--- config.mk ---
export PLATFORM = ihp-sg13g2
export DESIGN_NAME = lap_stopwatch_core
export DESIGN_NICKNAME = d
export VERILOG_FILES = /design/src/rtl/lap_stopwatch_core.sv
export SDC_FILE = /design/constraint.sdc
export NUM_CORES = 1
export LEC_CHECK = 0
export BUFFER_PORTS_ARGS = -buffer_cell sg13g2_buf_1
export CORE_MARGIN = 35
export CORE_UTILIZATION = 25
export DETAILED_ROUTE_END_ITERATION = 10
export MAX_ROUTING_LAYER = Metal4
export SLEW_MARGIN = 20
export SYNTH_ARGS = -nofsm -noshare
export SYNTH_HDL_FRONTEND = slang
export SYNTH_SLANG_ARGS = --single-unit
--- constraint.sdc ---
create_clock -name i_clk -period 2 [get_ports i_clk]
set_input_delay 0.2 -clock i_clk [delete_from_list [all_inputs] [get_ports i_clk]]
set_output_delay 0.2 -clock i_clk [all_outputs]
set_load 0.005 [all_outputs]
--- src/rtl/lap_stopwatch_core.sv ---
// Stopwatch / countdown core: DIGITS-wide BCD count with tick prescaler,
// up/down direction, preset load, lap freeze and blinking expiry indication.
module lap_stopwatch_core #(
  parameter int TICK_DIV    = 5000000,
  parameter int DIGITS      = 4,
  parameter int FLASH_TICKS = 5
) (
  input  logic                i_clk,
  input  logic                i_reset,
  input  logic                i_start,
  input  logic                i_stop,
  input  logic                i_up,
  input  logic                i_load,
  input  logic [4*DIGITS-1:0] i_preset,
  input  logic                i_lap,
  output logic [4*DIGITS-1:0] o_count_bcd,
  output logic [4*DIGITS-1:0] o_display_bcd,
  output logic                o_running,
  output logic                o_expired,
  output logic                o_blank,
  output logic                o_lap_active,
  output logic                o_wrap
);

  localparam int CW = 4 * DIGITS;
  localparam int PW = (TICK_DIV > 2) ? $clog2(TICK_DIV) : 1;
  localparam int FW = (FLASH_TICKS > 1) ? $clog2(FLASH_TICKS) : 1;
  localparam logic [PW-1:0] PRESC_LAST = PW'(TICK_DIV - 1);
  localparam logic [PW-1:0] PRESC_ONE  = PW'(1);
  localparam logic [FW-1:0] FLASH_LAST = FW'(FLASH_TICKS - 1);
  localparam logic [FW-1:0] FLASH_ONE  = FW'(1);

  typedef enum logic [1:0] {
    ST_IDLE    = 2'd0,
    ST_RUN     = 2'd1,
    ST_PAUSED  = 2'd2,
    ST_EXPIRED = 2'd3
  } state_t;

  // Returns {carry_out, value + 1} in BCD.
  function automatic logic [CW:0] bcd_inc(input logic [CW-1:0] v);
    logic [CW-1:0] r;
    logic          c;
    r = v;
    c = 1'b1;
    for (int i = 0; i < DIGITS; i++) begin
      if (c && (v[4*i +: 4] >= 4'd9)) begin
        r[4*i +: 4] = 4'd0;
      end else if (c) begin
        r[4*i +: 4] = v[4*i +: 4] + 4'd1;
        c           = 1'b0;
      end else begin
        r[4*i +: 4] = v[4*i +: 4];
      end
    end
    return {c, r};
  endfunction

  function automatic logic [CW-1:0] bcd_dec(input logic [CW-1:0] v);
    logic [CW-1:0] r;
    logic          b;
    r = v;
    b = 1'b1;
    for (int i = 0; i < DIGITS; i++) begin
      if (b && (v[4*i +: 4] == 4'd0)) begin
        r[4*i +: 4] = 4'd9;
      end else if (b) begin
        r[4*i +: 4] = v[4*i +: 4] - 4'd1;
        b           = 1'b0;
      end else begin
        r[4*i +: 4] = v[4*i +: 4];
      end
    end
    return r;
  endfunction

  // Non-decimal preset digits are clamped to 9.
  function automatic logic [CW-1:0] bcd_sat(input logic [CW-1:0] v);
    logic [CW-1:0] r;
    for (int i = 0; i < DIGITS; i++) begin
      if (v[4*i +: 4] > 4'd9) begin
        r[4*i +: 4] = 4'd9;
      end else begin
        r[4*i +: 4] = v[4*i +: 4];
      end
    end
    return r;
  endfunction

  state_t        r_state;
  logic [CW-1:0] r_count;
  logic [CW-1:0] r_snap;
  logic          r_lap;
  logic          r_dir;
  logic [PW-1:0] r_presc;
  logic [FW-1:0] r_flash;
  logic          r_blank;

  state_t        w_state_nx;
  logic [CW-1:0] w_count_nx;
  logic [CW-1:0] w_snap_nx;
  logic          w_lap_nx;
  logic          w_dir_nx;
  logic [PW-1:0] w_presc_nx;
  logic [FW-1:0] w_flash_nx;
  logic          w_blank_nx;
  logic          w_wrap_nx;

  logic [CW:0]   w_inc;
  logic [CW-1:0] w_dec;
  logic [CW-1:0] w_preset_sat;
  logic          w_tick;
  logic          w_expire;
  logic          w_start_ok;

  assign w_inc        = bcd_inc(r_count);
  assign w_dec        = bcd_dec(r_count);
  assign w_preset_sat = bcd_sat(i_preset);
  assign w_tick       = (r_presc == PRESC_LAST);
  assign w_expire     = w_tick && !r_dir && (w_dec == '0);
  // Outside RUN the direction register is transparent, so i_up is the effective direction.
  assign w_start_ok   = i_start && !i_stop && (i_up || (r_count != '0));

  // Next-state logic for the controller, count, lap and flash machinery.
  always_comb begin
    w_state_nx = r_state;
    w_count_nx = r_count;
    w_snap_nx  = r_snap;
    w_lap_nx   = r_lap;
    w_presc_nx = r_presc;
    w_flash_nx = r_flash;
    w_blank_nx = r_blank;
    w_wrap_nx  = 1'b0;
    w_dir_nx   = i_up;
    case (r_state)
      ST_RUN: begin
        w_dir_nx = r_dir;
        if (w_tick) begin
          w_presc_nx = '0;
        end else begin
          w_presc_nx = r_presc + PRESC_ONE;
        end
        if (i_lap && r_lap) begin
          w_lap_nx = 1'b0;
        end else if (i_lap) begin
          w_snap_nx = r_count;
          w_lap_nx  = 1'b1;
        end else begin
          w_lap_nx = r_lap;
        end
        if (w_tick && r_dir) begin
          w_count_nx = w_inc[CW-1:0];
          w_wrap_nx  = w_inc[CW];
        end else if (w_tick) begin
          w_count_nx = w_dec;
        end else begin
          w_count_nx = r_count;
        end
        if (w_expire) begin
          w_state_nx = ST_EXPIRED;
          w_lap_nx   = 1'b0;
          w_blank_nx = 1'b1;
          w_flash_nx = '0;
        end else if (i_stop) begin
          w_state_nx = ST_PAUSED;
        end else begin
          w_state_nx = ST_RUN;
        end
      end
      ST_IDLE, ST_PAUSED, ST_EXPIRED: begin
        if ((r_state == ST_EXPIRED) && w_tick) begin
          w_presc_nx = '0;
          if (r_flash == FLASH_LAST) begin
            w_flash_nx = '0;
            w_blank_nx = ~r_blank;
          end else begin
            w_flash_nx = r_flash + FLASH_ONE;
          end
        end else if (r_state == ST_EXPIRED) begin
          w_presc_nx = r_presc + PRESC_ONE;
        end else begin
          w_presc_nx = r_presc;
        end
        if (i_lap) begin
          w_lap_nx = 1'b0;
        end else begin
          w_lap_nx = r_lap;
        end
        if (i_load) begin
          w_count_nx = w_preset_sat;
          w_lap_nx   = 1'b0;
          w_blank_nx = 1'b0;
          w_state_nx = ST_IDLE;
        end else if (w_start_ok) begin
          w_presc_nx = '0;
          w_flash_nx = '0;
          w_blank_nx = 1'b0;
          w_state_nx = ST_RUN;
        end else begin
          w_state_nx = r_state;
        end
      end
      default: begin
        w_state_nx = ST_IDLE;
      end
    endcase
  end

  // State and output registers; outputs are derived from next-state values.
  always_ff @(posedge i_clk) begin
    if (i_reset) begin
      r_state       <= ST_IDLE;
      r_count       <= '0;
      r_snap        <= '0;
      r_lap         <= 1'b0;
      r_dir         <= 1'b1;
      r_presc       <= '0;
      r_flash       <= '0;
      r_blank       <= 1'b0;
      o_display_bcd <= '0;
      o_running     <= 1'b0;
      o_expired     <= 1'b0;
      o_wrap        <= 1'b0;
    end else begin
      r_state       <= w_state_nx;
      r_count       <= w_count_nx;
      r_snap        <= w_snap_nx;
      r_lap         <= w_lap_nx;
      r_dir         <= w_dir_nx;
      r_presc       <= w_presc_nx;
      r_flash       <= w_flash_nx;
      r_blank       <= w_blank_nx;
      o_display_bcd <= w_lap_nx ? w_snap_nx : w_count_nx;
      o_running     <= (w_state_nx == ST_RUN);
      o_expired     <= (w_state_nx == ST_EXPIRED);
      o_wrap        <= w_wrap_nx;
    end
  end

  assign o_count_bcd  = r_count;
  assign o_blank      = r_blank;
  assign o_lap_active = r_lap;

endmodule

==> run_results.csv, run 1 <==
group,metric,value,unit
worst_setup_path,timing.rr.start,"r_presc[0]$_SDFF_PP0_",
sta,slew_viol_final,0,
detailed_routing,post_drt_via_cell_ratio,6.05,
placed_design,place_inst,825,
power_and_ir_drop,power.share.switching,19.4,%
floorplanning,fp-row-count,51,
floorplanning,chipWidth,267,microns
detailed_routing,metal2_length,12600,microns
clock_network,cts_num_sinks,82,
logic_synthesis,syn_area,0.00967,sq mm
clock_network,clk_pin_slew,0.03,ns
clock_network,post-cts-setup-buffers,0,
run,drv_cap,0,
sta,fmaxAchievable,546,MHz
sta,maxSlewHeadroom,85.9,%
min_path,hp_class,"primary input to flip-flop",
global_route,grt_use_total,6.20,%
detailed_routing,dr_total_vias,5176,
sta,finalCritPeriodShare,91.7,%
sta,number_of_max_fanout_violations_in_the_final_report,1,
floorplanning,die_area,0.0711,sq mm
detailed_routing,drt_wl_total,24300,microns
clock_network,cts_bufs_inserted,17,
run_status,run_status,"finished, violations left",
power_and_ir_drop,p_int,0.00366,W
logic_synthesis,postSynth.topFlopCell,"sg13g2_dfrbpq_1",
sta,finClkSkew,0.0172,ns
detailed_routing,drtIter0Drc,275,
sta,finalWorstPathRequiredPeriod,1.83,ns
worst_setup_path,crit_arrival,2.01,ns
worst_setup_path,startpoint_of_the_most_critical_setup_path,"r_presc[0]$_SDFF_PP0_",
logic_synthesis,synth-warning-count,1,
detailed_routing,postRouteAntennaNets,0,
clock_network,cts-root-to-sink-buffers,2,
finish,final_nets,867,
global_route,grt.overflow.total,0,
clock_network,postCtsHoldBufs,0,
detailed_routing,drc,0,
clock_network,clock_tree_from_tritoncts,"built",
placed_design,numPortBuffers,59,
floorplanning,ioPinCount,60,
detailed_routing,detailedRoute.firstPassIterationCount,4,
sta,setup_repair_after_global_routing_missed_its_margin,"false",
floorplanning,start_util,25.6,%
logic_synthesis,synthesis.area_per_instance,14.3,sq um
worst_setup_path,r2r_slack,0.17,ns
floorplanning,coreArea,0.0378,sq mm
clock_network,count_of_cells_resized_by_post_cts_repair,0,
clock_network,ctsRootBufferMaster,"sg13g2_buf_8",
floorplanning,tapcell.inserted,0,
worst_setup_path,crit_path_end_kind,"flip-flop",
clock_network,clkLatencyLatePin,0.31,ns
placed_design,dpl.hpwl,19700,microns
power_and_ir_drop,ir_worst_vdd,11400,uV
global_route,global_route_wire_length_before_repair,37000,microns
power_and_ir_drop,total_switching_power,0.000880,W
sta,number_of_setup_violations_in_the_final_report,0,
worst_setup_path,critical_path_class,"flip-flop to flip-flop",
detailed_routing,top_layer_used,"Metal4",
power_and_ir_drop,share_seq_of_total_power,51.2,%
power_and_ir_drop,p_per_area,396,mW/mm^2
finish,area_growth_syn_to_layout,18.5,%
run_status,failing_checks,"fanout limit",
logic_synthesis,synth.yosys.seq_area_share,41.5,%
detailed_routing,metal3_length,10700,microns
finish,post_route_cells_drive_above_1_share,4.09,%
sta,finalSetupTns,0,ns
finish,antennaDiodeCount,0,
placed_design,finalWeightedCongestion,0.616,
global_route,antenna_found_initial,0,
global_route,first_global_vias,5286,
finish,finalNonFillerCells,856,
finish,final_standard_cell_utilization_of_the_core,30.3,%
sta,tightest_slew,0.353,ns
worst_setup_path,crit_end,"o_wrap$_SDFF_PP0_",
worst_setup_path,worst_r2r_path_depth,7,
logic_synthesis,synth.ff_latch_count,82,
power_and_ir_drop,p_comb_share,9.5,%
detailed_routing,routed_metal4_length,981,microns
detailed_routing,drt-wirelength-per-cell,28.3,microns
worst_setup_path,highest_fanout_seen_on_the_critical_path,5,
worst_setup_path,required,2.18,ns
clock_network,clock_tree.htree_level_count,4,
global_route,grt_max_degree,17,
worst_setup_path,rr_endpoint,"o_wrap$_SDFF_PP0_",
power_and_ir_drop,part_of_the_total_power_dissipated_in_the_clock_network,39.2,%
sta,final_hold_viol_count,0,
floorplanning,floorplan.die.height,267,microns
worst_setup_path,timing.critical_path.from_type,"flip-flop",
logic_synthesis,netlist-cell-type-count,34,
power_and_ir_drop,leakagePower,1680,nW
logic_synthesis,synthesis.instances,678,
cell usage in the layout, fill, tap and decap left out, types with 14 or more instances in the layout:
| cell type | Yosys | final |
|---|---|---|
| sg13g2_buf_1 | 43 | 125 |
| sg13g2_nor2_1 | 83 | 83 |
| sg13g2_dfrbpq_1 | 82 | 82 |
| sg13g2_tiehi | 1 | 82 |
| sg13g2_a21oi_1 | 57 | 57 |
| sg13g2_inv_1 | 36 | 50 |
| sg13g2_o21ai_1 | 45 | 45 |
| sg13g2_a22oi_1 | 39 | 39 |
| sg13g2_nand2_1 | 36 | 36 |
| sg13g2_nand4_1 | 28 | 28 |
| sg13g2_nor3_1 | 22 | 21 |
| sg13g2_and2_1 | 21 | 21 |
| sg13g2_nor2b_1 | 19 | 19 |
| sg13g2_nand3_1 | 19 | 19 |
| sg13g2_nand2b_1 | 18 | 18 |
| sg13g2_xnor2_1 | 16 | 16 |
| sg13g2_buf_16 | 0 | 16 |
| sg13g2_nor4_1 | 14 | 14 |
worst min path at each step:
stage | slack, ns | from | endpoint | cells past startpoint
after global placement | 0.30 | r_flash[2]$_SDFFE_PP0P_ | r_flash[2]$_SDFFE_PP0P_ | 2
after detailed placement | 0.30 | r_flash[2]$_SDFFE_PP0P_ | r_flash[2]$_SDFFE_PP0P_ | 2
final | 0.12 | i_up | r_dir$_SDFFE_PP1N_ | 3
after global routing | 0.09 | i_up | r_dir$_SDFFE_PP1N_ | 3
after CTS | 0.10 | i_up | r_dir$_SDFFE_PP1N_ | 3
after floorplan | 0.28 | r_flash[2]$_SDFFE_PP0P_ | r_flash[2]$_SDFFE_PP0P_ | 2
synth_stat cells, types with 5 or more instances:
| library cell | n | area share (%) |
|---|---|---|
| sg13g2_or2_1 | 8 | 0.75 |
| sg13g2_buf_4 | 9 | 1.4 |
| sg13g2_nor4_1 | 14 | 1.6 |
| sg13g2_a21o_1 | 10 | 1.3 |
| sg13g2_a221oi_1 | 10 | 1.5 |
| sg13g2_and3_1 | 5 | 0.66 |
| sg13g2_nand3_1 | 19 | 1.8 |
| sg13g2_xor2_1 | 7 | 1.1 |
| sg13g2_or4_1 | 5 | 0.75 |
| sg13g2_a22oi_1 | 39 | 4.4 |
| sg13g2_nor3_1 | 22 | 2.1 |
| sg13g2_or3_1 | 8 | 1.1 |
| sg13g2_and2_1 | 21 | 2.0 |
| sg13g2_inv_1 | 36 | 2.0 |
| sg13g2_buf_1 | 43 | 3.2 |
| sg13g2_buf_2 | 12 | 1.1 |
| sg13g2_nand2_1 | 36 | 2.7 |
| sg13g2_dfrbpq_1 | 82 | 42 |
| sg13g2_nor2_1 | 83 | 6.2 |
| sg13g2_nor2b_1 | 19 | 1.8 |
| sg13g2_xnor2_1 | 16 | 2.4 |
| sg13g2_o21ai_1 | 45 | 4.2 |
| sg13g2_a21oi_1 | 57 | 5.3 |
| sg13g2_nand4_1 | 28 | 3.2 |
| sg13g2_and4_1 | 8 | 1.2 |
| sg13g2_nand2b_1 | 18 | 1.7 |
critical path: stages, from the launching register on:
cell and delay, ns:
sg13g2_dfrbpq_1 0.24, sg13g2_nand4_1 0.27, sg13g2_or4_1 0.29, sg13g2_nor3_1 0.30, sg13g2_buf_1 0.16, sg13g2_nand2_1 0.05
sg13g2_nor4_1 0.27, sg13g2_buf_1 0.14
metrics by stage:
step                hold slack [ns]  instance area [sq um]  worst slack [ns]  total power [W]
floorplan                     0.277                  10300             0.462          0.00263
global placement              0.300                  10600             0.151          0.00278
detailed placement            0.304                  10600             0.125          0.00278
CTS                           0.104                  11500             0.125          0.00458
global route                 0.0943                  11500           0.00975          0.00472
finish                        0.119                  11500             0.167          0.00454
logic make-up after synthesis:
kind of cell,share of synthesized area (%)
AO/OA/AOI/OAI,16.9
XOR/XNOR,3.45
buffers and inverters,8.46
flip-flops,41.5
multiplexers,0.375
other,0.0751
AND/OR/NAND/NOR,29.2
power by group through the flow:
stage	clock network, W	logic, W	registers, W
final	0.00178	0.000433	0.00233
after global routing	0.00190	0.000493	0.00233
after CTS	0.00182	0.000435	0.00233
after detailed placement	0	0.000432	0.00235
after global placement	0	0.000430	0.00235
after floorplan	0	0.000293	0.00233
state kept, by name, indices dropped and copies added, names as in the netlist:
signal	count
r_snap	16
o_lap_active	1
o_blank	1
r_flash	3
o_wrap	1
o_count_bcd	16
o_expired	1
o_display_bcd	16
r_state	2
r_dir	1
r_presc	23
o_running	1
final cells by class:
type,instances,area [sq um]
clock buffer,17,749
clock inverter,14,76.2
fill,2604,26400
inverter,36,196
multi-input combinational,492,4840
sequential,82,4020
tie,82,595
timing repair buffer,133,991
routing by layer:
layer / up-vias / GRT usage, %
Metal5: - / -
Metal1: 2693 / -
Metal2: 2330 / 11.2
Metal4: 0 / 0.112
Metal3: 153 / 7.10
Power figures use the tool's default switching activity.
==> inputs of run 2 (changes only) <==
--- a/config.mk
+++ b/config.mk
@@ -10,6 +10,7 @@
 export CORE_UTILIZATION = 25
 export DETAILED_ROUTE_END_ITERATION = 10
 export MAX_ROUTING_LAYER = Metal4
+export REMOVE_ABC_BUFFERS = 1
 export SLEW_MARGIN = 20
 export SYNTH_ARGS = -nofsm -noshare
 export SYNTH_HDL_FRONTEND = slang
==> run_results.csv, run 2 (same netlist as run 1, synthesis figures left out) <==
group,metric,value,unit
run_status,run_status,"finished, violations left",
run_status,failing_checks,"fanout limit",
power_and_ir_drop,p_per_area,394,mW/mm^2
sta,finalCritPeriodShare,93.6,%
worst_setup_path,timing.critical_path.from_type,"flip-flop",
worst_setup_path,crit_arrival,2.05,ns
finish,final_nets,876,
finish,filler_cell_count,2617,
sta,number_of_max_fanout_violations_in_the_final_report,1,
min_path,hp_class,"primary input to flip-flop",
floorplanning,floorplan.die.height,267,microns
worst_setup_path,timing.rr.start,"r_presc[0]$_SDFF_PP0_",
placed_design,placement.setup.worst_slack,0.147,ns
floorplanning,tapcell.inserted,0,
power_and_ir_drop,share_seq_of_total_power,51.2,%
power_and_ir_drop,power.share.switching,19.3,%
detailed_routing,drc,0,
run,drv_cap,0,
floorplanning,start_util,25.6,%
clock_network,cts_num_sinks,82,
clock_network,ctsRootBufferMaster,"sg13g2_buf_8",
placed_design,dpl.hpwl,19500,microns
sta,finalWorstPathRequiredPeriod,1.87,ns
worst_setup_path,crit_path_end_kind,"flip-flop",
global_route,antenna_found_initial,0,
sta,fmaxAchievable,534,MHz
floorplanning,coreArea,0.0378,sq mm
power_and_ir_drop,part_of_the_total_power_dissipated_in_the_clock_network,39.1,%
sta,maxSlewHeadroom,81.6,%
clock_network,clk_pin_slew,0.03,ns
detailed_routing,drt-wirelength-per-cell,27.9,microns
clock_network,cts-root-to-sink-buffers,2,
worst_setup_path,highest_fanout_seen_on_the_critical_path,5,
sta,slew_viol_final,0,
global_route,global_route_wire_length_before_repair,36800,microns
worst_setup_path,critical_path_class,"flip-flop to flip-flop",
power_and_ir_drop,ir_worst_vdd,6470,uV
power_and_ir_drop,total_switching_power,0.000877,W
finish,layout_common_cells,"sg13g2_buf_1, sg13g2_nor2_1, sg13g2_dfrbpq_1, sg13g2_tiehi, sg13g2_a21oi_1",
sta,final_hold_viol_count,0,
floorplanning,chipWidth,267,microns
sta,finClkSkew,0.00924,ns
sta,finalWorstSetupSlack,0.128,ns
global_route,grt.overflow.total,0,
floorplanning,fp-row-count,51,
clock_network,clock_tree_from_tritoncts,"built",
worst_setup_path,crit_end,"r_presc[19]$_SDFF_PP0_",
power_and_ir_drop,leakagePower,1680,nW
worst_setup_path,required,2.18,ns
global_route,grt_use_total,6.19,%
detailed_routing,metal3_length,11600,microns
global_route,grt_max_degree,17,
clock_network,cts_bufs_inserted,17,
sta,number_of_setup_violations_in_the_final_report,0,
sta,setup_repair_after_global_routing_missed_its_margin,"false",
detailed_routing,routed_metal4_length,638,microns
clock_network,clock_tree.htree_level_count,4,
clock_network,clkLatencyLatePin,0.30,ns
worst_setup_path,worst_r2r_path_depth,8,
worst_setup_path,startpoint_of_the_most_critical_setup_path,"r_presc[0]$_SDFF_PP0_",
finish,largest_register_ff_count,23,
power_and_ir_drop,p_int,0.00366,W
placed_design,numPortBuffers,59,
detailed_routing,dr_total_vias,5202,
detailed_routing,drt_wl_total,24100,microns
sta,finalSetupTns,0,ns
finish,most_common_cell_after_layout_fill_and_taps_aside,"sg13g2_buf_1",
placed_design,finalWeightedCongestion,0.634,
floorplanning,die_area,0.0711,sq mm
detailed_routing,drtIter0Drc,383,
floorplanning,ioPinCount,60,
finish,antennaDiodeCount,0,
global_route,first_global_vias,5290,
worst_setup_path,r2r_slack,0.13,ns
worst_setup_path,rr_endpoint,"r_presc[19]$_SDFF_PP0_",
sta,tightest_slew,0.460,ns
power_and_ir_drop,p_comb_share,9.7,%
detailed_routing,metal2_length,11900,microns
detailed_routing,postRouteAntennaNets,0,
finish,largest-register,"r_presc",
finish,post_route_cells_drive_above_1_share,3.58,%
detailed_routing,detailedRoute.firstPassIterationCount,5,
finish,area_growth_syn_to_layout,19.1,%
clock_network,count_of_cells_resized_by_post_cts_repair,0,
detailed_routing,post_drt_via_cell_ratio,6.01,
-- run 2: cell count changes in the layout (fill, tap and decap cells not counted), sizes merged --
| cell | change |
|---|---|
| buf | +9 |
-- run 2: through the flow --
| step | std cells | power, W | area, sq um | util, % | hold slack, ns |
|---|---|---|---|---|---|
| final | 865 | 0.00454 | 11500 | 30.4 | 0.141 |
| after global routing | 865 | 0.00471 | 11500 | 30.4 | 0.129 |
| after CTS | 862 | 0.00459 | 11500 | 30.4 | 0.100 |
| after detailed placement | 831 | 0.00278 | 10700 | 28.2 | 0.298 |
| after global placement | 831 | 0.00278 | 10700 | 28.2 | 0.295 |
| after floorplan | 692 | 0.00258 | 9640 | - | 0.253 |
-- run 2: critical path, cell delays in order, from the launching register on --
cell and delay [ns]:
sg13g2_dfrbpq_1 0.23, sg13g2_nand4_1 0.30, sg13g2_buf_1 0.20, sg13g2_nor4_2 0.26, sg13g2_nand3_1 0.21, sg13g2_nor3_1 0.28
sg13g2_a21oi_1 0.13, sg13g2_a221oi_1 0.10, sg13g2_nor2_1 0.05
-- run 2: worst min-delay path by stage --
stage                                  startpoint                      end  slack (ns)  cells past startpoint
after CTS                                    i_up       r_dir$_SDFFE_PP1N_        0.10                      3
after global routing                         i_up       r_dir$_SDFFE_PP1N_        0.13                      3
after floorplan                           i_reset  r_flash[0]$_SDFFE_PP0P_        0.25                      1
final                                        i_up       r_dir$_SDFFE_PP1N_        0.14                      3
after detailed placement  r_flash[2]$_SDFFE_PP0P_  r_flash[2]$_SDFFE_PP0P_        0.30                      2
after global placement      r_snap[14]$_SDFF_PP0_    r_snap[14]$_SDFF_PP0_        0.30                      2
-- run 2: what timing repair did --
action	4_1_cts	5_1_grt
setup buffers	0	3
hold buffers	0	0
endpoints found under the setup margin	0	2
-- run 2: layer usage --
| metal | vias to the layer above | share of wire, % | track usage (%) |
|---|---|---|---|
| Metal1 | 2713 | - | - |
| Metal2 | 2365 | 49 | 10.4 |
| Metal3 | 124 | 48 | 7.70 |
| Metal4 | 0 | 2.6 | 0.0530 |
| Metal5 | - | 0 | - |
-- run 2: power by group through the flow --
stage                     Clock (W)  Combinational (W)  Sequential [W]
after floorplan                   0           0.000212         0.00237
after global placement            0           0.000431         0.00235
after detailed placement          0           0.000435         0.00235
after CTS                   0.00183           0.000436         0.00233
after global routing        0.00189           0.000493         0.00233
final                       0.00177           0.000439         0.00233
-- run 2: layout make-up --
class	count	area (sq um)	share of cell area (%)
clock inverter	14	76.2	0.662
multi-input combinational	492	4830	41.9
inverter	36	196	1.70
timing repair buffer	142	1060	9.18
sequential	82	4020	34.9
tie	82	595	5.17
clock buffer	17	749	6.50
